`src/rtl/mem_access_unit.sv`:
```
// Pipeline MEM stage: serializes loads/stores onto a req/ack data bus and
// drives the MEM/WB register, with misalignment and bus-timeout detection.
module mem_access_unit #(
  parameter int unsigned TIMEOUT = 15
) (
  input  logic        clk,
  input  logic        rst,
  input  logic [31:0] alu_result_EX_MEM,
  input  logic [31:0] rf_data2_EX_MEM,
  input  logic [31:0] instr_EX_MEM,
  input  logic        mem_en_EX_MEM,
  input  logic        mem_rd_wr_EX_MEM,
  input  logic [4:0]  rd_EX_MEM,
  input  logic        reg_write_EX_MEM,
  output logic        dmem_req,
  output logic        dmem_we,
  output logic [31:0] dmem_addr,
  output logic [31:0] dmem_wdata,
  output logic [3:0]  dmem_be,
  input  logic        dmem_ack,
  input  logic [31:0] dmem_rdata,
  output logic        stall_mem,
  output logic [31:0] wb_data_MEM_WB,
  output logic [4:0]  rd_MEM_WB,
  output logic        reg_write_MEM_WB,
  output logic        misalign_err,
  output logic        bus_err
);

  localparam int unsigned CW = (TIMEOUT > 1) ? $clog2(TIMEOUT) : 1;

  typedef enum logic {S_IDLE, S_WAIT} state_t;

  state_t        state, next_state;
  logic [CW-1:0] wait_cnt;
  logic [2:0]    func3, f3_q;
  logic [1:0]    off_q;
  logic [4:0]    rd_q;
  logic          rw_q;
  logic          illegal, start, timeout_hit;
  logic [31:0]   wdata_n, load_data, rdata_shift;
  logic [3:0]    be_n;
  logic [15:0]   rhalf;
  logic [7:0]    rbyte;
  logic          unused_instr_bits;

  assign func3             = instr_EX_MEM[14:12];
  assign unused_instr_bits = ^{instr_EX_MEM[31:15], instr_EX_MEM[11:0]};
  assign start             = mem_en_EX_MEM & ~illegal;
  // The counter holds the index of the current WAIT cycle, so the abort lands
  // in the TIMEOUT-th WAIT cycle.
  assign timeout_hit       = (TIMEOUT != 0) && (wait_cnt == CW'(TIMEOUT - 1));

  always_comb begin
    illegal = 1'b0;
    case (func3)
      3'b000:  illegal = 1'b0;
      3'b001:  illegal = alu_result_EX_MEM[0];
      3'b010:  illegal = |alu_result_EX_MEM[1:0];
      3'b100:  illegal = mem_rd_wr_EX_MEM;
      3'b101:  illegal = mem_rd_wr_EX_MEM | alu_result_EX_MEM[0];
      default: illegal = 1'b1;
    endcase
  end

  always_comb begin
    wdata_n = '0;
    be_n    = '1;
    if (mem_rd_wr_EX_MEM) begin
      case (func3[1:0])
        2'b00: begin
          wdata_n = {4{rf_data2_EX_MEM[7:0]}};
          be_n    = 4'b0001 << alu_result_EX_MEM[1:0];
        end
        2'b01: begin
          wdata_n = {2{rf_data2_EX_MEM[15:0]}};
          be_n    = alu_result_EX_MEM[1] ? 4'b1100 : 4'b0011;
        end
        default: begin
          wdata_n = rf_data2_EX_MEM;
          be_n    = '1;
        end
      endcase
    end
  end

  always_comb begin
    rdata_shift = dmem_rdata >> {off_q, 3'b000};
    rbyte       = rdata_shift[7:0];
    rhalf       = off_q[1] ? dmem_rdata[31:16] : dmem_rdata[15:0];
    case (f3_q)
      3'b000:  load_data = {{24{rbyte[7]}}, rbyte};
      3'b001:  load_data = {{16{rhalf[15]}}, rhalf};
      3'b100:  load_data = {24'h0, rbyte};
      3'b101:  load_data = {16'h0, rhalf};
      default: load_data = dmem_rdata;
    endcase
  end

  always_ff @(posedge clk or posedge rst) begin
    if (rst) state <= S_IDLE;
    else     state <= next_state;
  end

  always_comb begin
    next_state = state;
    stall_mem  = 1'b0;
    case (state)
      S_IDLE: if (start) begin
        next_state = S_WAIT;
        stall_mem  = 1'b1;
      end
      S_WAIT: if (dmem_ack || timeout_hit) next_state = S_IDLE;
              else                         stall_mem  = 1'b1;
    endcase
    if (rst) stall_mem = 1'b0;
  end

  always_ff @(posedge clk or posedge rst) begin
    if (rst) begin
      dmem_req         <= 1'b0;
      dmem_we          <= 1'b0;
      dmem_addr        <= '0;
      dmem_wdata       <= '0;
      dmem_be          <= '0;
      wb_data_MEM_WB   <= '0;
      rd_MEM_WB        <= '0;
      reg_write_MEM_WB <= 1'b0;
      misalign_err     <= 1'b0;
      bus_err          <= 1'b0;
      wait_cnt         <= '0;
      f3_q             <= '0;
      off_q            <= '0;
      rd_q             <= '0;
      rw_q             <= 1'b0;
    end else begin
      misalign_err <= 1'b0;
      bus_err      <= 1'b0;
      case (state)
        S_IDLE: begin
          if (!mem_en_EX_MEM) begin
            wb_data_MEM_WB   <= alu_result_EX_MEM;
            rd_MEM_WB        <= rd_EX_MEM;
            reg_write_MEM_WB <= reg_write_EX_MEM;
          end else if (illegal) begin
            wb_data_MEM_WB   <= '0;
            rd_MEM_WB        <= rd_EX_MEM;
            reg_write_MEM_WB <= 1'b0;
            misalign_err     <= 1'b1;
          end else begin
            dmem_req   <= 1'b1;
            dmem_we    <= mem_rd_wr_EX_MEM;
            dmem_addr  <= {alu_result_EX_MEM[31:2], 2'b00};
            dmem_wdata <= wdata_n;
            dmem_be    <= be_n;
            f3_q       <= func3;
            off_q      <= alu_result_EX_MEM[1:0];
            rd_q       <= rd_EX_MEM;
            rw_q       <= reg_write_EX_MEM;
            wait_cnt   <= '0;
          end
        end
        S_WAIT: begin
          if (dmem_ack) begin
            dmem_req  <= 1'b0;
            dmem_we   <= 1'b0;
            rd_MEM_WB <= rd_q;
            if (dmem_we) begin
              wb_data_MEM_WB   <= '0;
              reg_write_MEM_WB <= 1'b0;
            end else begin
              wb_data_MEM_WB   <= load_data;
              reg_write_MEM_WB <= rw_q;
            end
          end else if (timeout_hit) begin
            dmem_req         <= 1'b0;
            dmem_we          <= 1'b0;
            wb_data_MEM_WB   <= '0;
            rd_MEM_WB        <= rd_q;
            reg_write_MEM_WB <= 1'b0;
            bus_err          <= 1'b1;
          end else begin
            wait_cnt <= wait_cnt + 1'b1;
          end
        end
      endcase
    end
  end

endmodule

```
`config.mk`:
```
export PLATFORM = ihp-sg13g2
export DESIGN_NAME = mem_access_unit
export DESIGN_NICKNAME = d
export VERILOG_FILES = /design/src/rtl/mem_access_unit.sv
export SDC_FILE = /design/constraint.sdc
export NUM_CORES = 1
export LEC_CHECK = 0
export ABC_AREA = 1
export BUFFER_PORTS_ARGS = -buffer_cell sg13g2_buf_2
export CAP_MARGIN = 20
export CORE_ASPECT_RATIO = 0.5
export CORE_MARGIN = 20
export CORE_UTILIZATION = 51
export DETAILED_ROUTE_END_ITERATION = 16
export GPL_ROUTABILITY_DRIVEN = 0
export GPL_TIMING_DRIVEN = 0
export PLACE_DENSITY = 0.87
export SYNTH_ARGS = -nofsm -noshare
export SYNTH_HDL_FRONTEND = slang
export SYNTH_SLANG_ARGS = --single-unit
```
`constraint.sdc`:
```
create_clock -name clk -period 4.13 [get_ports clk]
set_clock_uncertainty 0.05 [all_clocks]
set_input_delay 0.826 -clock clk [delete_from_list [all_inputs] [get_ports clk]]
set_output_delay 0.826 -clock clk [all_outputs]
set_load 0.005 [all_outputs]
```
==> results of run 1 <==
-- layer usage --
layer,GRT usage (%),part of all wire [%],up-vias
Metal2,31.06,54,3080
Metal1,-,-,3141
Metal5,0.009231,0.20,-
Metal4,0.8356,7.5,11
Metal3,16.24,39,365
-- critical path, delay by kind of cell --
| family | cells | cell delay [ns] |
|---|---|---|
| buffers and inverters | 6 | 0.53 |
| AND/OR/NAND/NOR | 5 | 0.39 |
-- sequential cells by signal (all words and copies together) (netlist names), 2 cells and up --
register / count
dmem_wdata: 32
dmem_be: 4
wait_cnt: 4
rd_q: 5
wb_data_MEM_WB: 32
f3_q: 3
rd_MEM_WB: 5
dmem_addr: 30
off_q: 2
-- area by class of cell --
class / count / area, sq um / area share (%)
clock inverters: 4 / 21.77 / 0.1407
inverters: 63 / 355.6 / 2.298
multi-input cells: 484 / 4445 / 28.72
flip-flops and latches: 124 / 6075 / 39.25
plain buffers: 50 / 645.9 / 4.173
tie cells: 2 / 14.52 / 0.09378
clock buffers: 49 / 1504 / 9.718
repair buffers: 279 / 2417 / 15.61
-- power groups by stage --
| stage | registers (mW) | logic (mW) | clock network [mW] |
|---|---|---|---|
| after global routing | 2.07 | 0.813 | 1.70 |
| after CTS | 2.05 | 0.749 | 1.62 |
| after detailed placement | 2.06 | 0.736 | 0 |
| final | 2.05 | 0.752 | 1.63 |
| after global placement | 2.06 | 0.685 | 0 |
| after floorplan | 2.06 | 0.372 | 0 |
-- cells in the mapped netlist (all sizes together) --
cell    instances
a21oi           7
a221oi          8
a22oi          17
and2            8
and3            1
buf            50
dfrbpq        124
inv            63
mux2           36
nand2         210
nand2b         13
nand3          69
nand4           1
nor2           21
nor2b           2
nor3            4
o21ai          86
tielo           1
xnor2           1
-- cells by family after synthesis --
| family | count (synthesis) | share of synthesized area, % |
|---|---|---|
| compound gates | 118 | 9.926 |
| xor+xnor | 1 | 0.1259 |
| buf+inv | 113 | 8.688 |
| flops | 124 | 52.69 |
| mux | 36 | 5.666 |
| other cells | 1 | 0.06296 |
| simple gates | 329 | 22.84 |
-- cells in the final DEF, fill, tap and decap left out, types with 2 or more instances in the layout --
cell type	n
a21oi_1	7
a221oi_1	8
a22oi_1	17
and2_1	8
buf_1	79
buf_16	16
buf_2	226
buf_4	14
buf_8	43
dfrbpq_1	124
inv_1	64
inv_4	2
mux2_1	36
nand2_1	198
nand2_2	12
nand2b_1	13
nand3_1	69
nor2_1	18
nor2_2	3
nor2b_1	2
nor3_1	3
o21ai_1	86
tielo	2
-- worst min path at each step --
stage,to
2_1_floorplan,f3_q[2]
3_3_place_gp,dmem_wdata[10]
3_5_place_dp,dmem_wdata[28]
4_1_cts,dmem_wdata[28]
5_1_grt,dmem_wdata[28]
6_report,dmem_wdata[27]
==> results.toml, run 1 <==
[finish]
num_antenna_cells = 0
finish.cell_count_without_fillers = 1055
fin_util_pct = 71.48
fillCellCount = 966
area_growth_pct = 34.26
fin_area_sq_um = 15480
layout-drive-gt1-share_pct = 30.14
final_nets = 1192

[clock_tree]
path_clk_slew_ns = 0.02
cts_buffers = 49
post_cts_resized = 0
postCtsHoldBufs = 0
cts_sinks = 124
cts_setup_buffers = 0
insertion_delay_ns = 0.36
cts-htree-levels = 5
cts_tree = "done"
clock_path_buffers = 3
cts-root-buf = "buf_8"

[setup_path]
path_class = "input port to output port"
cp_max_fo = 8
slowest_stage = "buf_1"
critPathArrivalTime_ns = 1.74
timing.rr.start = "state"
startpoint_type = "input port"
max_stage_delay_ns = 0.16
cp.required_ns = 3.25
startpoint = "instr_EX_MEM[13]"
rr_worst_depth = 10
cp_cell_sequence = "buf_8 > buf_1 > inv_1 > nand3_1 > nand2_2 > nand2_2 > nand2_1 > buf_8 > inv_2 > nor2_1 > buf_2"
r2r_end = "dmem_wdata[8]"
endpoint = "stall_mem"
r2r_slack_ns = 2.45
end_kind = "output port"

[power]
power_mw = 4.431
internal_power_mw = 3.458
p_clk_share_pct = 36.7
switchingPower_uw = 972.3
leakagePower_nw = 520.8
seq_power_share_pct = 46.3
power.density_nw_per_um2 = 286.3
comb_power_share_pct = 17.0
sw_frac_of_total_pct = 21.94
ir_drop_mv = 4.691

[global_route]
gr-total-overflow = 0
grt_max_degree = 17
antenna_found_initial = 0
grt_pass1_vias = 6450
grt_usage_pct = 11.55
grt_pass1_wl_microns = 48730

[timing]
worst_pin_slew_ns = 0.3743
setup_viol = 0
max_slew_margin_pct = 85.07
drv_fanout = 1
fin_tns_setup_ns = 0
timing_hold_violations_final = 0
max_freq_ghz = 0.3819
period_minus_slack_ns = 2.619
setup_ws_ns = 1.511
rsz0062_at_grt = "no"
fin_crit_sh_pct = 63.40
finalMaxSlewViolations = 0
holdWs_ns = 0.2335

[logic_synthesis]
postSynthAreaPerCell_sq_um = 15.97
ys_ff_latch = 124
post-synth-top-area-cell = "dfrbpq_1"
synth-seq-area-share_pct = 52.69
synth_cells = 722
yosysTopAreaCellShare_pct = 52.69
ys_types = 27
synth_warnings = 1
syn_area_sq_um = 11530
synth_area_leaders = "dfrbpq_1, nand2_1, o21ai_1"

[hold_path]
min-delay-start = "dmem_wdata[27]"
hold_path.class = "register to register"
holdPathStages = 2

[floorplanning]
row_count = 27
core-area_sq_um = 21650
die_y_microns = 146.3
start_util_pct = 53.24
die_area_sq_um = 36960
ioPinCount = 250
tap_cells = 0
die-width_microns = 252.6

[route]
wl_microns = 33260
metal4_length_microns = 2495
wl_metal2_microns = 17820
wl_metal3_microns = 12880
first_pass_iters = 5
via_per_inst = 6.253
drc_errors = 0
drt_iter0_markers = 561
wl_per_cell_microns = 31.53
postRouteAntennaNets = 0
num_vias = 6597

[placed_design]
dp_slack_ns = 1.496
portBuffers = 216
hpwl_microns = 26130
dp_cells = 1002
place_area_sq_um = 13950

[outcome]
violations = "fanout limit"
status = "finished, violations left"

[flow_run]
drv_cap = 0
No activity file was read; power rests on OpenSTA's default activity.
==> run 2: changes to the inputs <==
--- a/config.mk
+++ b/config.mk
@@ -5,16 +5,16 @@
 export SDC_FILE = /design/constraint.sdc
 export NUM_CORES = 1
 export LEC_CHECK = 0
-export ABC_AREA = 1
+export ABC_AREA = 0
 export BUFFER_PORTS_ARGS = -buffer_cell sg13g2_buf_2
 export CAP_MARGIN = 20
 export CORE_ASPECT_RATIO = 0.5
 export CORE_MARGIN = 20
-export CORE_UTILIZATION = 51
+export CORE_UTILIZATION = 46
 export DETAILED_ROUTE_END_ITERATION = 16
 export GPL_ROUTABILITY_DRIVEN = 0
 export GPL_TIMING_DRIVEN = 0
-export PLACE_DENSITY = 0.87
+export PLACE_DENSITY = 0.83
 export SYNTH_ARGS = -nofsm -noshare
 export SYNTH_HDL_FRONTEND = slang
 export SYNTH_SLANG_ARGS = --single-unit
==> constraint.sdc (replaced) <==
create_clock -name clk -period 2.3 [get_ports clk]
set_clock_uncertainty 0.05 [all_clocks]
set_input_delay 0.46 -clock clk [delete_from_list [all_inputs] [get_ports clk]]
set_output_delay 0.46 -clock clk [all_outputs]
set_load 0.005 [all_outputs]
==> results.toml, run 2 <==
[clock_tree]
cts_setup_buffers = 0
cts_sinks = 124
postCtsHoldBufs = 0
cts-htree-levels = 5
cts-root-buf = "buf_8"
insertion_delay_ns = 0.36
clock_path_buffers = 3
cts_tree = "done"
path_clk_slew_ns = 0.02
cts_buffers = 49

[global_route]
grt_usage_pct = 10.46
grt_max_degree = 17
grt_pass1_vias = 6309
gr-total-overflow = 0
grt_pass1_wl_microns = 47800
antenna_found_initial = 0

[floorplanning]
start_util_pct = 47.27
die_y_microns = 152.5
core-area_sq_um = 24630
die_area_sq_um = 40400
tap_cells = 0
row_count = 29
ioPinCount = 250
die-width_microns = 265.0

[hold_path]
hold_path.class = "register to register"
holdPathStages = 2

[timing]
period_minus_slack_ns = 2.210
fin_crit_sh_pct = 96.11
max_freq_ghz = 0.4524
rsz0062_at_grt = "no"
worst_pin_slew_ns = 0.3447
drv_fanout = 1
finalMaxSlewViolations = 0
max_slew_margin_pct = 86.25
setup_viol = 0
timing_hold_violations_final = 0

[finish]
layout-drive-gt1-share_pct = 31.16
reg_top3 = "dmem_wdata (32), wb_data_MEM_WB (32), dmem_addr (30)"
area_growth_pct = 34.08
final_common_cell = "buf_2"
final_cell_mix = "buf_2, dfrbpq_1, nand2_1"
num_antenna_cells = 0
fin_util_pct = 63.37
fillCellCount = 1185
final_nets = 1135

[setup_path]
cp_max_fo = 8
cp.required_ns = 1.79
max_stage_delay_ns = 0.15
crit_family = "buffers and inverters"
cpMostUsedCell = "buf_4"
cp_cell_sequence = "buf_4 > buf_2 > a221oi_1 > o21ai_1 > buf_4 > buf_4 > buf_2 > buf_4 > buf_4 > a21oi_1 > buf_2"
startpoint_type = "input port"
end_kind = "output port"
path_class = "input port to output port"
cp_num_buf_inv = 8
slowest_stage = "buf_2"
rr_worst_depth = 11
critPathArrivalTime_ns = 1.70
cp_num_cells = 11

[power]
sw_frac_of_total_pct = 21.13
switchingPower_mw = 1.676
p_clk_share_pct = 36.6
leakagePower_nw = 702.5
comb_power_share_pct = 16.8
internal_power_mw = 6.252
seq_power_share_pct = 46.6
power.density_nw_per_um2 = 508.0
power_mw = 7.928
ir_drop_mv = 24.08

[logic_synthesis]
synth_cells = 664
synth_area_leaders = "dfrbpq_1, mux2_1, o21ai_1"
post-synth-top-area-cell = "dfrbpq_1"
synth_common_cells = "dfrbpq_1, nand2_1, o21ai_1"
ys_types = 27
synthFlopType = "dfrbpq_1"
yosysTopAreaCellShare_pct = 52.20
synth-seq-area-share_pct = 52.20
ys_ff_latch = 124
syn_area_sq_um = 11640
postSynthAreaPerCell_sq_um = 17.53
yosysMostFrequentCell = "dfrbpq_1"
synth_warnings = 1

[flow_run]
drv_cap = 0

[route]
via_per_inst = 6.287
drc_errors = 0
postRouteAntennaNets = 0
num_vias = 6274
wl_microns = 32990
drt_iter0_markers = 382
first_pass_iters = 5
wl_per_cell_microns = 33.06

[outcome]
status = "finished, violations left"
violations = "fanout limit"

[placed_design]
portBuffers = 213
hpwl_microns = 26530
[run 2: changes by cell type after synthesis, sizes merged, moves of 19 or more]
| cell | delta |
|---|---|
| mux2 | +25 |
| a22oi | +19 |
| nand3 | -61 |
| nand2 | -111 |
| a21oi | +60 |
| inv | -19 |
| nor2b | +20 |
[run 2: final timing paths]
| kind | startpoint | end | slack, ns |
|---|---|---|---|
| max | instr_EX_MEM[13] | stall_mem | 0.09 |
| min | rd_MEM_WB[0] | rd_MEM_WB[0] | 0.23 |
| max reg2reg | state | wb_data_MEM_WB[9] | 0.39 |
| min reg2reg | rd_MEM_WB[0] | rd_MEM_WB[0] | 0.23 |
| max in group asynchronous | rst | dmem_wdata[23] | 1.01 |
| min in group asynchronous | rst | dmem_wdata[30] | 0.62 |
[run 2: worst min-delay path, stage by stage (launching register included)]
cell and delay (ns):
dfrbpq_1 0.17, nand2_1 0.04, o21ai_1 0.04
[run 2: kinds of logic after synthesis]
group           synth area share, %
buf+inv                       8.497
mux                           9.837
flops                         52.20
xor+xnor                     0.3742
compound gates                17.34
simple gates                  11.69
other cells                 0.06236
[run 2: what timing repair did]
item / in CTS / in global routing
gates resized for setup: 4 / 1
endpoints found under the setup margin: 1 / 1
cloned: 0 / 0
[run 2: routing by layer]
layer   GRT usage (%)  routed length (microns)
Metal3          14.78                    12920
Metal2          27.46                    17600
Metal4          1.038                     2462
Metal5              0                        9
[run 2: final cells by class]
class	count	area (sq um)	share of cell area, %
timing repair buffer	280	2431	15.58
clock buffer	49	1504	9.638
buffer	57	749.3	4.802
clock inverter	4	21.77	0.1395
sequential	124	6075	38.93
multi-input combinational	438	4569	29.28
tie	2	14.52	0.09301
inverter	44	241.3	1.546
[run 2: metrics by stage]
step           setup WS (ns)  hold WS, ns  TNS [ns]  cell area, sq um  instances
2_1_floorplan         0.4948       0.2182         0             11650        665
3_3_place_gp         0.05143       0.2222         0             13580        878
3_5_place_dp         -0.2391       0.2260   -0.2729             14070        945
4_1_cts              0.04632       0.2267         0             15600        998
5_1_grt              0.01046       0.2221         0             15610        998
6_report             0.08953       0.2298         0             15610        998
[run 2: power by group through the flow]
stage	clock network, mW	logic [mW]	registers, mW
after floorplan	0	0.659	3.69
after global placement	0	1.22	3.70
after detailed placement	0	1.31	3.71
after CTS	2.91	1.33	3.70
after global routing	3.02	1.44	3.73
final	2.90	1.33	3.70
==> run 3: changes to the inputs <==
--- a/config.mk
+++ b/config.mk
@@ -6,15 +6,15 @@
 export NUM_CORES = 1
 export LEC_CHECK = 0
 export ABC_AREA = 0
-export BUFFER_PORTS_ARGS = -buffer_cell sg13g2_buf_2
 export CAP_MARGIN = 20
 export CORE_ASPECT_RATIO = 0.5
 export CORE_MARGIN = 20
-export CORE_UTILIZATION = 46
+export CORE_UTILIZATION = 55
 export DETAILED_ROUTE_END_ITERATION = 16
+export DONT_BUFFER_PORTS = 1
 export GPL_ROUTABILITY_DRIVEN = 0
 export GPL_TIMING_DRIVEN = 0
-export PLACE_DENSITY = 0.83
+export PLACE_DENSITY_LB_ADDON = 0.25
 export SYNTH_ARGS = -nofsm -noshare
 export SYNTH_HDL_FRONTEND = slang
 export SYNTH_SLANG_ARGS = --single-unit
==> results.toml, run 3 (synthesis results as in run 2) <==
[finish]
fillCellCount = 898
final_nets = 921
layout-drive-gt1-share_pct = 12.50
final_common_cell = "dfrbpq_1"
regArea_sq_um = 6075
finish.cell_count_without_fillers = 784
final_cell_mix = "dfrbpq_1, nand2_1, buf_1"
fin_area_sq_um = 13660
num_antenna_cells = 0
area_growth_pct = 17.37
multi_input_comb_area_sq_um = 4569
reg_top3 = "dmem_wdata (32), wb_data_MEM_WB (32), dmem_addr (30)"

[clock_tree]
cts_buffers = 49
clock_path_buffers = 3
path_clk_slew_ns = 0.02
cts_tree = "done"
cts-root-buf = "buf_8"
insertion_delay_ns = 0.37
postCtsHoldBufs = 0
cts_setup_buffers = 0
cts_sinks = 124
cts-htree-levels = 5

[floorplanning]
tap_cells = 0
die_area_sq_um = 35110
core-area_sq_um = 20190
row_count = 26
die_y_microns = 142.9
start_util_pct = 57.65
ioPinCount = 250
die-width_microns = 245.7

[timing]
worst_pin_slew_ns = 0.3130
setup_viol = 0
finalMaxSlewViolations = 0
rsz0062_at_grt = "no"
timing_hold_violations_final = 0
drv_fanout = 1
max_freq_ghz = 0.4538
max_slew_margin_pct = 87.52
fin_crit_sh_pct = 95.82
period_minus_slack_ns = 2.204
setup_ws_ns = 0.09616

[route]
wl_microns = 29390
drt_iter0_markers = 437
wl_per_cell_microns = 37.49
num_vias = 5360
postRouteAntennaNets = 0
drc_errors = 0
via_per_inst = 6.837
first_pass_iters = 4

[setup_path]
startpoint_type = "input port"
path_class = "input port to output port"
cp_max_fo = 8
end_kind = "output port"
timing.rr.start = "state"
critPathArrivalTime_ns = 1.69
startpoint = "instr_EX_MEM[13]"
r2r_slack_ns = 0.46
cp.required_ns = 1.79

[hold_path]
hold_path.class = "input port to register"
min-delay-start = "rf_data2_EX_MEM[3]"

[power]
seq_power_share_pct = 50.1
power_mw = 7.561
p_clk_share_pct = 38.2
leakagePower_nw = 524.5
switchingPower_mw = 1.547
power.density_nw_per_um2 = 553.5
sw_frac_of_total_pct = 20.46
ir_drop_mv = 5.037
comb_power_share_pct = 11.6
internal_power_mw = 6.014

[placed_design]
portBuffers = 0
dp_cells = 731
dp_slack_ns = -0.1779
place_area_sq_um = 12130
hpwl_microns = 23580

[flow_run]
drv_cap = 0

[outcome]
status = "finished, violations left"
violations = "fanout limit"

[global_route]
grt_usage_pct = 11.07
antenna_found_initial = 0
grt_max_degree = 17
gr-total-overflow = 0
grt_pass1_vias = 5533
grt_pass1_wl_microns = 43120
==> run 3: cell types whose count changed in the layout (fill, tap and decap cells not counted), sizes merged <==
cell  before  now
buf      386  172
==> run 3: power by group through the flow <==
stage | Clock (mW) | Combinational, mW | Sequential (mW)
floorplan | 0 | 0.659 | 3.69
global placement | 0 | 0.780 | 3.82
detailed placement | 0 | 0.857 | 3.82
CTS | 2.90 | 0.868 | 3.81
global route | 3.01 | 0.963 | 3.84
finish | 2.89 | 0.879 | 3.79
==> run 3: path summary, 6_finish.rpt <==
kind	end	cells past startpoint
min in group asynchronous	wait_cnt[0]	2
max reg2reg	wb_data_MEM_WB[14]	11
max in group asynchronous	rd_q[4]	5
min reg2reg	dmem_wdata[2]	2
max	stall_mem	10
min	dmem_wdata[3]	2
==> run 3: per-layer routing <==
layer | GRT usage, % | part of all wire, % | wire length [microns]
Metal2 | 28.61 | 53 | 15650
Metal3 | 17.16 | 44 | 12890
Metal4 | 0.03912 | 2.8 | 830
Metal5 | 0 | 0.071 | 21
==> run 3: repair_timing <==
item,4_1_cts,5_1_grt
gates cloned,0,0
pin swaps,0,0
endpoints found under the setup margin,1,1
gates resized for setup,3,1
==> run 3: metrics by stage <==
stage	setup TNS [ns]	utilization, %	hold slack, ns
after floorplan	0	-	0.2182
after global placement	0	57.69	0.2456
after detailed placement	-0.1779	60.06	0.2486
after CTS	0	67.65	0.1366
after global routing	0	67.66	0.1323
final	0	67.66	0.1573
==> run 3: final cells by class <==
| cell class | instances | share of cell area [%] |
|---|---|---|
| tie | 2 | 0.1063 |
| clock buffer | 49 | 11.01 |
| buffer | 57 | 5.485 |
| clock inverter | 4 | 0.1594 |
| inverter | 44 | 1.767 |
| multi-input combinational | 438 | 33.44 |
| timing repair buffer | 66 | 3.560 |
| sequential | 124 | 44.47 |
==> run 3: critical path: stages <==
cell	delay, ns
buf_4	0.07
buf_2	0.14
a221oi_1	0.11
o21ai_1	0.14
buf_4	0.13
buf_4	0.10
buf_2	0.14
buf_4	0.13
buf_2	0.13
a21oi_1	0.13
